===== src/rtl/translator_out.sv =====
`default_nettype none
// =============================================================================
// translator_out : NoC egress word -> Avalon-ST beat, framing/ID checks, output FIFO
// Revision 1.0
// =============================================================================
module translator_out #(
   parameter int DATA_WIDTH = 512,
   parameter int WIDTH_OUT  = 600,
   parameter int NUM_VC     = 2,
   parameter int NOC_RADIX  = 16,
   parameter int FIFO_DEPTH = 4
) (
   input  logic                  clk,
   input  logic                  rstn,
   input  logic [WIDTH_OUT-1:0]  i_data_in,
   input  logic                  i_valid_in,
   output logic                  i_ready_out,
   input  logic                  i_payload_in,
   output logic [DATA_WIDTH-1:0] o_data,
   output logic                  o_valid,
   output logic                  o_sop,
   output logic                  o_eop,
   output logic [5:0]            o_empty,
   output logic                  o_error,
   output logic [31:0]           o_pktid,
   input  logic                  o_ready_in,
   output logic                  o_frame_err,
   output logic                  o_seq_err,
   output logic                  o_fmt_err,
   output logic [15:0]           o_pkt_count
);

   localparam int VCW    = (NUM_VC > 1) ? $clog2(NUM_VC) : 1;
   localparam int AW     = (NOC_RADIX > 1) ? $clog2(NOC_RADIX) : 1;
   localparam int FLIT_W = WIDTH_OUT / 4;
   localparam int FD_W   = FLIT_W - 3 - VCW - AW;
   localparam int SEG_W  = DATA_WIDTH / 4;
   localparam int P_W    = DATA_WIDTH + 34;
   localparam int PTR_W  = $clog2(FIFO_DEPTH);
   localparam int CNT_W  = PTR_W + 1;

   localparam logic [0:0]       IDLE     = 1'b0;
   localparam logic [0:0]       IN_PKT   = 1'b1;
   localparam logic [1:0]       FLAGS_OK = 2'b10;
   localparam logic [CNT_W-1:0] DEPTH_C  = CNT_W'(FIFO_DEPTH);

   typedef struct packed {
      logic [DATA_WIDTH-1:0] data;
      logic                  sop;
      logic                  eop;
      logic [5:0]            empty;
      logic                  error;
      logic [31:0]           pktid;
   } beat_t;

   logic [FD_W-1:0]    fd [4];
   logic [4*FD_W-1:0]  fd_all;
   logic [P_W-1:0]     pay;
   logic [DATA_WIDTH-1:0] hdr_data;
   logic               flit3_valid;
   logic               sop;
   logic               eop;
   logic [1:0]         flags;
   logic               unused_bits;

   genvar k;
   generate
      for (k = 0; k < 4; k++) begin : g_flit
         assign fd[k] = i_data_in[k*FLIT_W +: FD_W];
      end
   endgenerate

   assign flit3_valid = i_data_in[WIDTH_OUT-1];
   assign sop         = i_data_in[WIDTH_OUT-2];
   assign eop         = i_data_in[FLIT_W-3];
   assign fd_all      = {fd[3], fd[2], fd[1], fd[0]};
   assign pay         = fd_all[4*FD_W-1 -: P_W];
   assign flags       = pay[P_W-1 -: 2];
   assign hdr_data    = {fd[3][FD_W-1 -: SEG_W], fd[2][FD_W-1 -: SEG_W],
                         fd[1][FD_W-1 -: SEG_W], fd[0][FD_W-1 -: SEG_W]};
   // vc/dst and spare flit bits carry no meaning on this side of the fabric
   assign unused_bits = ^i_data_in;

   beat_t new_beat;

   always_comb begin
      new_beat     = '0;
      new_beat.sop = sop;
      new_beat.eop = eop;
      if (i_payload_in) begin
         new_beat.data  = pay[DATA_WIDTH-1:0];
         new_beat.pktid = pay[DATA_WIDTH +: 32];
      end else begin
         new_beat.data  = hdr_data;
         new_beat.error = fd[3][FD_W-1-SEG_W];
         new_beat.empty = fd[3][FD_W-2-SEG_W -: 6];
      end
   end

   logic [0:0]       state;
   logic [0:0]       state_nxt;
   logic             accept;
   logic             push;
   logic             pop;
   logic             frame_err_nxt;
   logic             fmt_err_nxt;
   logic             seq_err_nxt;
   logic             id_valid;
   logic [31:0]      last_id;
   logic [CNT_W-1:0] count;
   logic [CNT_W-1:0] count_nxt;
   logic [PTR_W-1:0] wr_ptr;
   logic [PTR_W-1:0] rd_ptr;
   beat_t            mem [FIFO_DEPTH];
   beat_t            head;

   assign accept = i_valid_in & i_ready_out & flit3_valid;

   always_comb begin
      state_nxt     = state;
      push          = 1'b0;
      frame_err_nxt = 1'b0;
      if (accept) begin
         if (sop) begin
            // a sop inside a packet abandons the old one and restarts framing
            push          = 1'b1;
            frame_err_nxt = (state == IN_PKT);
            state_nxt     = eop ? IDLE : IN_PKT;
         end else if (state == IN_PKT) begin
            push = 1'b1;
            if (eop) begin
               state_nxt = IDLE;
            end
         end else begin
            frame_err_nxt = 1'b1;
         end
      end
   end

   assign fmt_err_nxt = push & i_payload_in & (flags != FLAGS_OK);
   assign seq_err_nxt = push & sop & i_payload_in & id_valid &
                        (new_beat.pktid != last_id + 32'd1);

   assign pop     = o_valid & o_ready_in;
   assign o_valid = (count != '0);
   assign head    = mem[rd_ptr];

   always_comb begin
      case ({push, pop})
         2'b10:   count_nxt = count + 1'b1;
         2'b01:   count_nxt = count - 1'b1;
         default: count_nxt = count;
      endcase
   end

   always_ff @(posedge clk) begin
      if (push) begin
         mem[wr_ptr] <= new_beat;
      end
   end

   always_ff @(posedge clk) begin
      if (!rstn) begin
         state       <= IDLE;
         wr_ptr      <= '0;
         rd_ptr      <= '0;
         count       <= '0;
         i_ready_out <= 1'b1;
         id_valid    <= 1'b0;
         last_id     <= '0;
         o_frame_err <= 1'b0;
         o_seq_err   <= 1'b0;
         o_fmt_err   <= 1'b0;
         o_pkt_count <= '0;
      end else begin
         state       <= state_nxt;
         count       <= count_nxt;
         i_ready_out <= (count_nxt < DEPTH_C);
         o_frame_err <= frame_err_nxt;
         o_seq_err   <= seq_err_nxt;
         o_fmt_err   <= fmt_err_nxt;
         if (push) begin
            wr_ptr <= wr_ptr + 1'b1;
         end
         if (pop) begin
            rd_ptr <= rd_ptr + 1'b1;
            if (head.eop && (o_pkt_count != 16'hFFFF)) begin
               o_pkt_count <= o_pkt_count + 16'd1;
            end
         end
         if (push & sop & i_payload_in) begin
            last_id  <= new_beat.pktid;
            id_valid <= 1'b1;
         end
      end
   end

   assign o_data  = head.data;
   assign o_sop   = head.sop;
   assign o_eop   = head.eop;
   assign o_empty = head.empty;
   assign o_error = head.error;
   assign o_pktid = head.pktid;

endmodule
`default_nettype wire


===== config.mk =====
export PLATFORM = asap7
export DESIGN_NAME = translator_out
export DESIGN_NICKNAME = d
export VERILOG_FILES = /design/src/rtl/translator_out.sv
export SDC_FILE = /design/constraint.sdc
export NUM_CORES = 2
export LEC_CHECK = 0
export ABC_CLOCK_PERIOD_IN_PS = 630
export BUFFER_PORTS_ARGS = -buffer_cell BUFx4_ASAP7_75t_R
export CAP_MARGIN = 20
export CORE_MARGIN = 3
export CORE_UTILIZATION = 25
export CORNER = BC
export CTS_BUF_LIST = BUFx4_ASAP7_75t_R BUFx8_ASAP7_75t_R
export CTS_CLUSTER_DIAMETER = 10
export CTS_CLUSTER_SIZE = 14
export DETAILED_ROUTE_END_ITERATION = 10
export GPL_TIMING_DRIVEN = 0
export PLACE_DENSITY = 0.4
export SYNTH_ARGS = -nofsm -noshare
export SYNTH_HDL_FRONTEND = slang
export SYNTH_SLANG_ARGS = --single-unit

===== constraint.sdc =====
# times in ps, capacitances in fF
create_clock -name clk -period 630 [get_ports clk]
set_input_delay 94.5 -clock clk [delete_from_list [all_inputs] [get_ports clk]]
set_output_delay 94.5 -clock clk [all_outputs]
set_load 1 [all_outputs]

# Word level (Yosys, flattened, before mapping)
# Memories as Yosys holds them, arrays and structs flattened. A register that Yosys moved wholly into a read port is not among the register bits.
# Index checks and enable logic that the tools add are counted.
# word_totals
register_bits	61
ram_bits	2212
input_bits	605
out_inout_bits	574
wordCells	53
memories	1
# classes
addsub	6
magnitude_cmp	1
eq_ne	5
mux	16
n_bitwise	9
n_reduce_logical	4
# memory_table
name	words	width	read_ports	rd_ports_with_merged_regs	write_ports	line	rtl
mem	4	553	1	1	1	114	beat_t mem [FIFO_DEPTH];
# ops
cell	count
$mux 512	1
$add 32x1->32 const B	1
$mux 32	1
$ne 32x32->1	1
$add 16x1->16 const B	1
$ne 16x16->1 const B	1
$mux 1	10
$and 1x1->1	9
$mux 7	1
$pmux 3 s2	1
$add 2x1->2 const B	2
$mux 2	2
$reduce_and 2->1	2
$add 3x1->3 const B	1
$lt 3x3->1 const B	1
$reduce_bool 3->1	1
$sub 3x1->3 const B	1
$eq 2x1->1 const B	1
$eq 2x2->1 const B	1
$ne 2x2->1 const B	1
$logic_and 1x1->1	1

# Logic depth before layout (Yosys ltp)
# logic_depth
ltp_word	7
ltp_mapped	9
depth_no_buf	7

# Worst setup path before layout
# Ideal clock, no wire load.
# synth_path
path_type	input to register
from	input port i_payload_in
to	register last_id[24]
setup_ps	15.2
arrival_time_ps	286.2
t_required_ps	614.8
path_slack_ps	328.6
cell_stages	9
n_path_buf	5
path_cell_list	BUFx2 -> BUFx2 -> BUFx2 -> INVx1 -> OR3x1 -> BUFx2 -> BUFx2 -> NAND2x1 -> OA211x2
# synth_between
elab_chain_len	1
elab_cells_between_ends	2
classes_between	mux (1); bitwise (1)
# synth_rtl
item	line	rtl
from (decl)	18	input logic i_payload_in,
$mux 32 or $and 1x1->1 (tied branches)	90, 191	
to (signal assigned)	192	last_id <= new_beat.pktid;
to (decl)	109	logic [31:0] last_id;
# Parallel ways exist; a longest one is shown, timed or not.
# A chain may end at the register's enable or synchronous reset.

==> out/summary.txt <==
Internal Power - 12.71 mW
sequential-to-total area share from yosys stat - 0.4181
full die area - 7339 sq um
Final ANT Viol Nets - 0
WP data required - 536 ps
ys async rst share - 0
Post-CTS Setup Repair Bufs - 0
Setup crit end kind - output port
final setup margin - 100.4 ps
CP cell instances - INVx1 -> BUFx2 -> BUFx2 -> BUFx2 -> OA211x2 -> AO21x1 -> BUFx4
Yosys top cell by area - DFFHQNx1
Min Clock Period, post-route - 529.6 ps
post-synth cell types - 27
Die Height - 85.67 um
routed vias - 122,243
clk slew on worst S/H paths - 15 ps
Mapped Nets - 13,566
clock sink count - 2,275
Max-cap violations - 0
Post-Place Setup Slack - 103.4 ps
largest net degree at the start of global routing - 16
final setup TNS - 0 ps
sw frac - 0.3105
area post-placement - 1733 sq um
mean number of vias per cell - 7.727
unrepaired setup endpoints after global routing - false
top cells by area, synth - DFFHQNx1 42%, OA21x2 13%, AO21x1 9.9%
CP max-delay cell - DFFHQNx1
Detail Placement HPWL - 48,290 um
number of synthesized register bits - 2,275
cell leakage power - 1273 nW
Inserted Clock Buffers - 199
post-synthesis cell count - 12,961
# diodes - 0
Hold Crit Class - primary input to register
1st-pass router iterations - 4
Overflow after GRT - 0
PD cells - 10,200 nW/um^2
Layout Utilization - 0.2862
CTS max path bufs - 4
final hold violations - 0
CTS root buf - BUFx8
Worst-Margin Slew - 149.4 ps
share of layout cells above drive strength 1 - 0.4878
skew final - 8.457 ps
Initial Utilization - 0.2511
Max Transition Viols Final - 0
routed length per instance - 4.047 um
Worst Setup Start Kind - register
# rows - 294
Syn Area/Cell - 0.1224 sq um
Final setup viols - 0
Worst path max stage delay - 58 ps
post-route cell area - 1808 sq um
IO Pins - 1,179
Placed Cells - 15,126
Worst slew margin - 0.5332
Post-Synthesis Cell Area - 1587 sq um
crit path max fanout - 10
wirelength, routed - 64,030 um
Core Box Area - 6318 sq um
DR DRC count - 0
CTS tree - done
Crit path top cell by count - BUFx2
sequential share of power - 0.410
Die X - 85.67 um
Yosys top cell area share - 0.4181
H-tree depth - 4
P&R area growth vs syn - 13.97%
fin crit share - 0.8406
input/output buffers - 1,133
first-pass GRT wire length - 84,400 um
post_cts resized - 0
Yosys Warn Count - 1
Iter 0 DRT Violations - 1,766
Critical Path AT - 435 ps
net switching power - 5.725 mW
WS Path Type - register to output port
total track usage - 0.09941
commonest cells in the netlist - 2,275 x DFFHQNx1, 2,059 x OA21x2, 1,787 x AO21x1
clock latency on the worst-skew pair - 110 ps
most common cell in the netlist - DFFHQNx1
Final Non-Filler Cells - 15,821
prevailing post-synth register cell - DFFHQNx1
Max Clk Rate - 1888 MHz
status - complete, no violations
final hold slack - 31.54 ps
Nets - 15,332
Comb pwr share - 0.393
# fillers - 29,997
Max rail drop VDD - 2.226 mV
power share of the clock group - 0.198
Final Power - 18.44 mW
GP Congestion - 0.5867
number of global-route vias before repair - 105,211
# hold bufs at CTS - 432
[layout make-up]
type | count | area (sq um) | share of cell area
multi-input cells | 8550 | 800.8 | 0.4428
clock inverters | 37 | 5.540 | 0.003064
clock buffers | 226 | 38.88 | 0.02150
flip-flops and latches | 2275 | 663.4 | 0.3668
inverters | 1141 | 49.91 | 0.02760
plain buffers | 995 | 72.71 | 0.04021
well taps | 1032 | 30.09 | 0.01664
repair buffers | 1565 | 147.1 | 0.08135
[layout by cell type, fill, tap and decap left out, types with 5 or more instances in the layout]
cell type / n
AND3x1: 27
AO21x1: 1787
NOR2x1: 638
CKINVDCx6p67: 5
BUFx4: 1142
OA211x2: 586
OR3x1: 30
AND2x2: 645
OA21x2: 2059
INVx2: 6
OAI21x1: 5
XOR2x2: 11
INVx3: 7
INVx4: 7
OR4x1: 23
DFFHQNx1: 2275
BUFx8: 217
INVx1: 1141
OR5x1: 10
BUFx2: 1423
OR2x2: 1042
XNOR2x2: 46
NAND2x1: 1628
[state kept, by name, summed over array words and instances (netlist names), 2 cells and up, named ones only]
register,cells
mem,2212
last_id,32
o_pkt_count,16
count,3
rd_ptr,2
wr_ptr,2
[layer usage]
layer  vias to the layer above  global-route usage  wire, um
M7                           -                   0         2
M6                          44                   0        21
M5                          68             0.02202      2355
M4                        1136             0.03454      5191
M3                        5212              0.1941     29190
M2                       70273              0.2337     27270
M1                       45510                   -         -
[kinds of logic (layout without fill, tap and decap cells)]
family | Yosys count | after routing | share of synthesized area
and+or+nand+nor | 4046 | 4046 | 0.2235
AOI/OAI and AO/OA | 4444 | 4444 | 0.2751
xor gates and xnor gates | 60 | 60 | 0.006092
buffers and inverters | 2136 | 3964 | 0.07727
DFF | 2275 | 2275 | 0.4181
[power by group through the flow]
stage / Clock (mW) / Sequential (mW) / Combinational [mW]
after floorplan: 0 / 7.71 / 4.43
after global placement: 0 / 7.75 / 7.32
after detailed placement: 0 / 7.74 / 7.30
after CTS: 3.72 / 7.56 / 7.40
after global routing: 3.89 / 7.60 / 7.64
final: 3.65 / 7.55 / 7.24
[worst max-delay path, delay by kind of cell, from the launching register on]
kind	cells	cell delay, ps
AOI/OAI and AO/OA	2	58
buffers and inverters	5	177
DFF	1	58
[worst paths after layout]
path | endpoint | startpoint | cells past startpoint | slack, ps
min reg2reg | mem[3][10] | mem[3][10] | 2 | 45
max reg2reg | mem[3][440] | i_ready_out | 9 | 237
max | o_data[508] | register | 7 | 100
min | mem[1][243] | i_data_in[238] | 3 | 32
No activity file was read; power rests on OpenSTA's default activity.
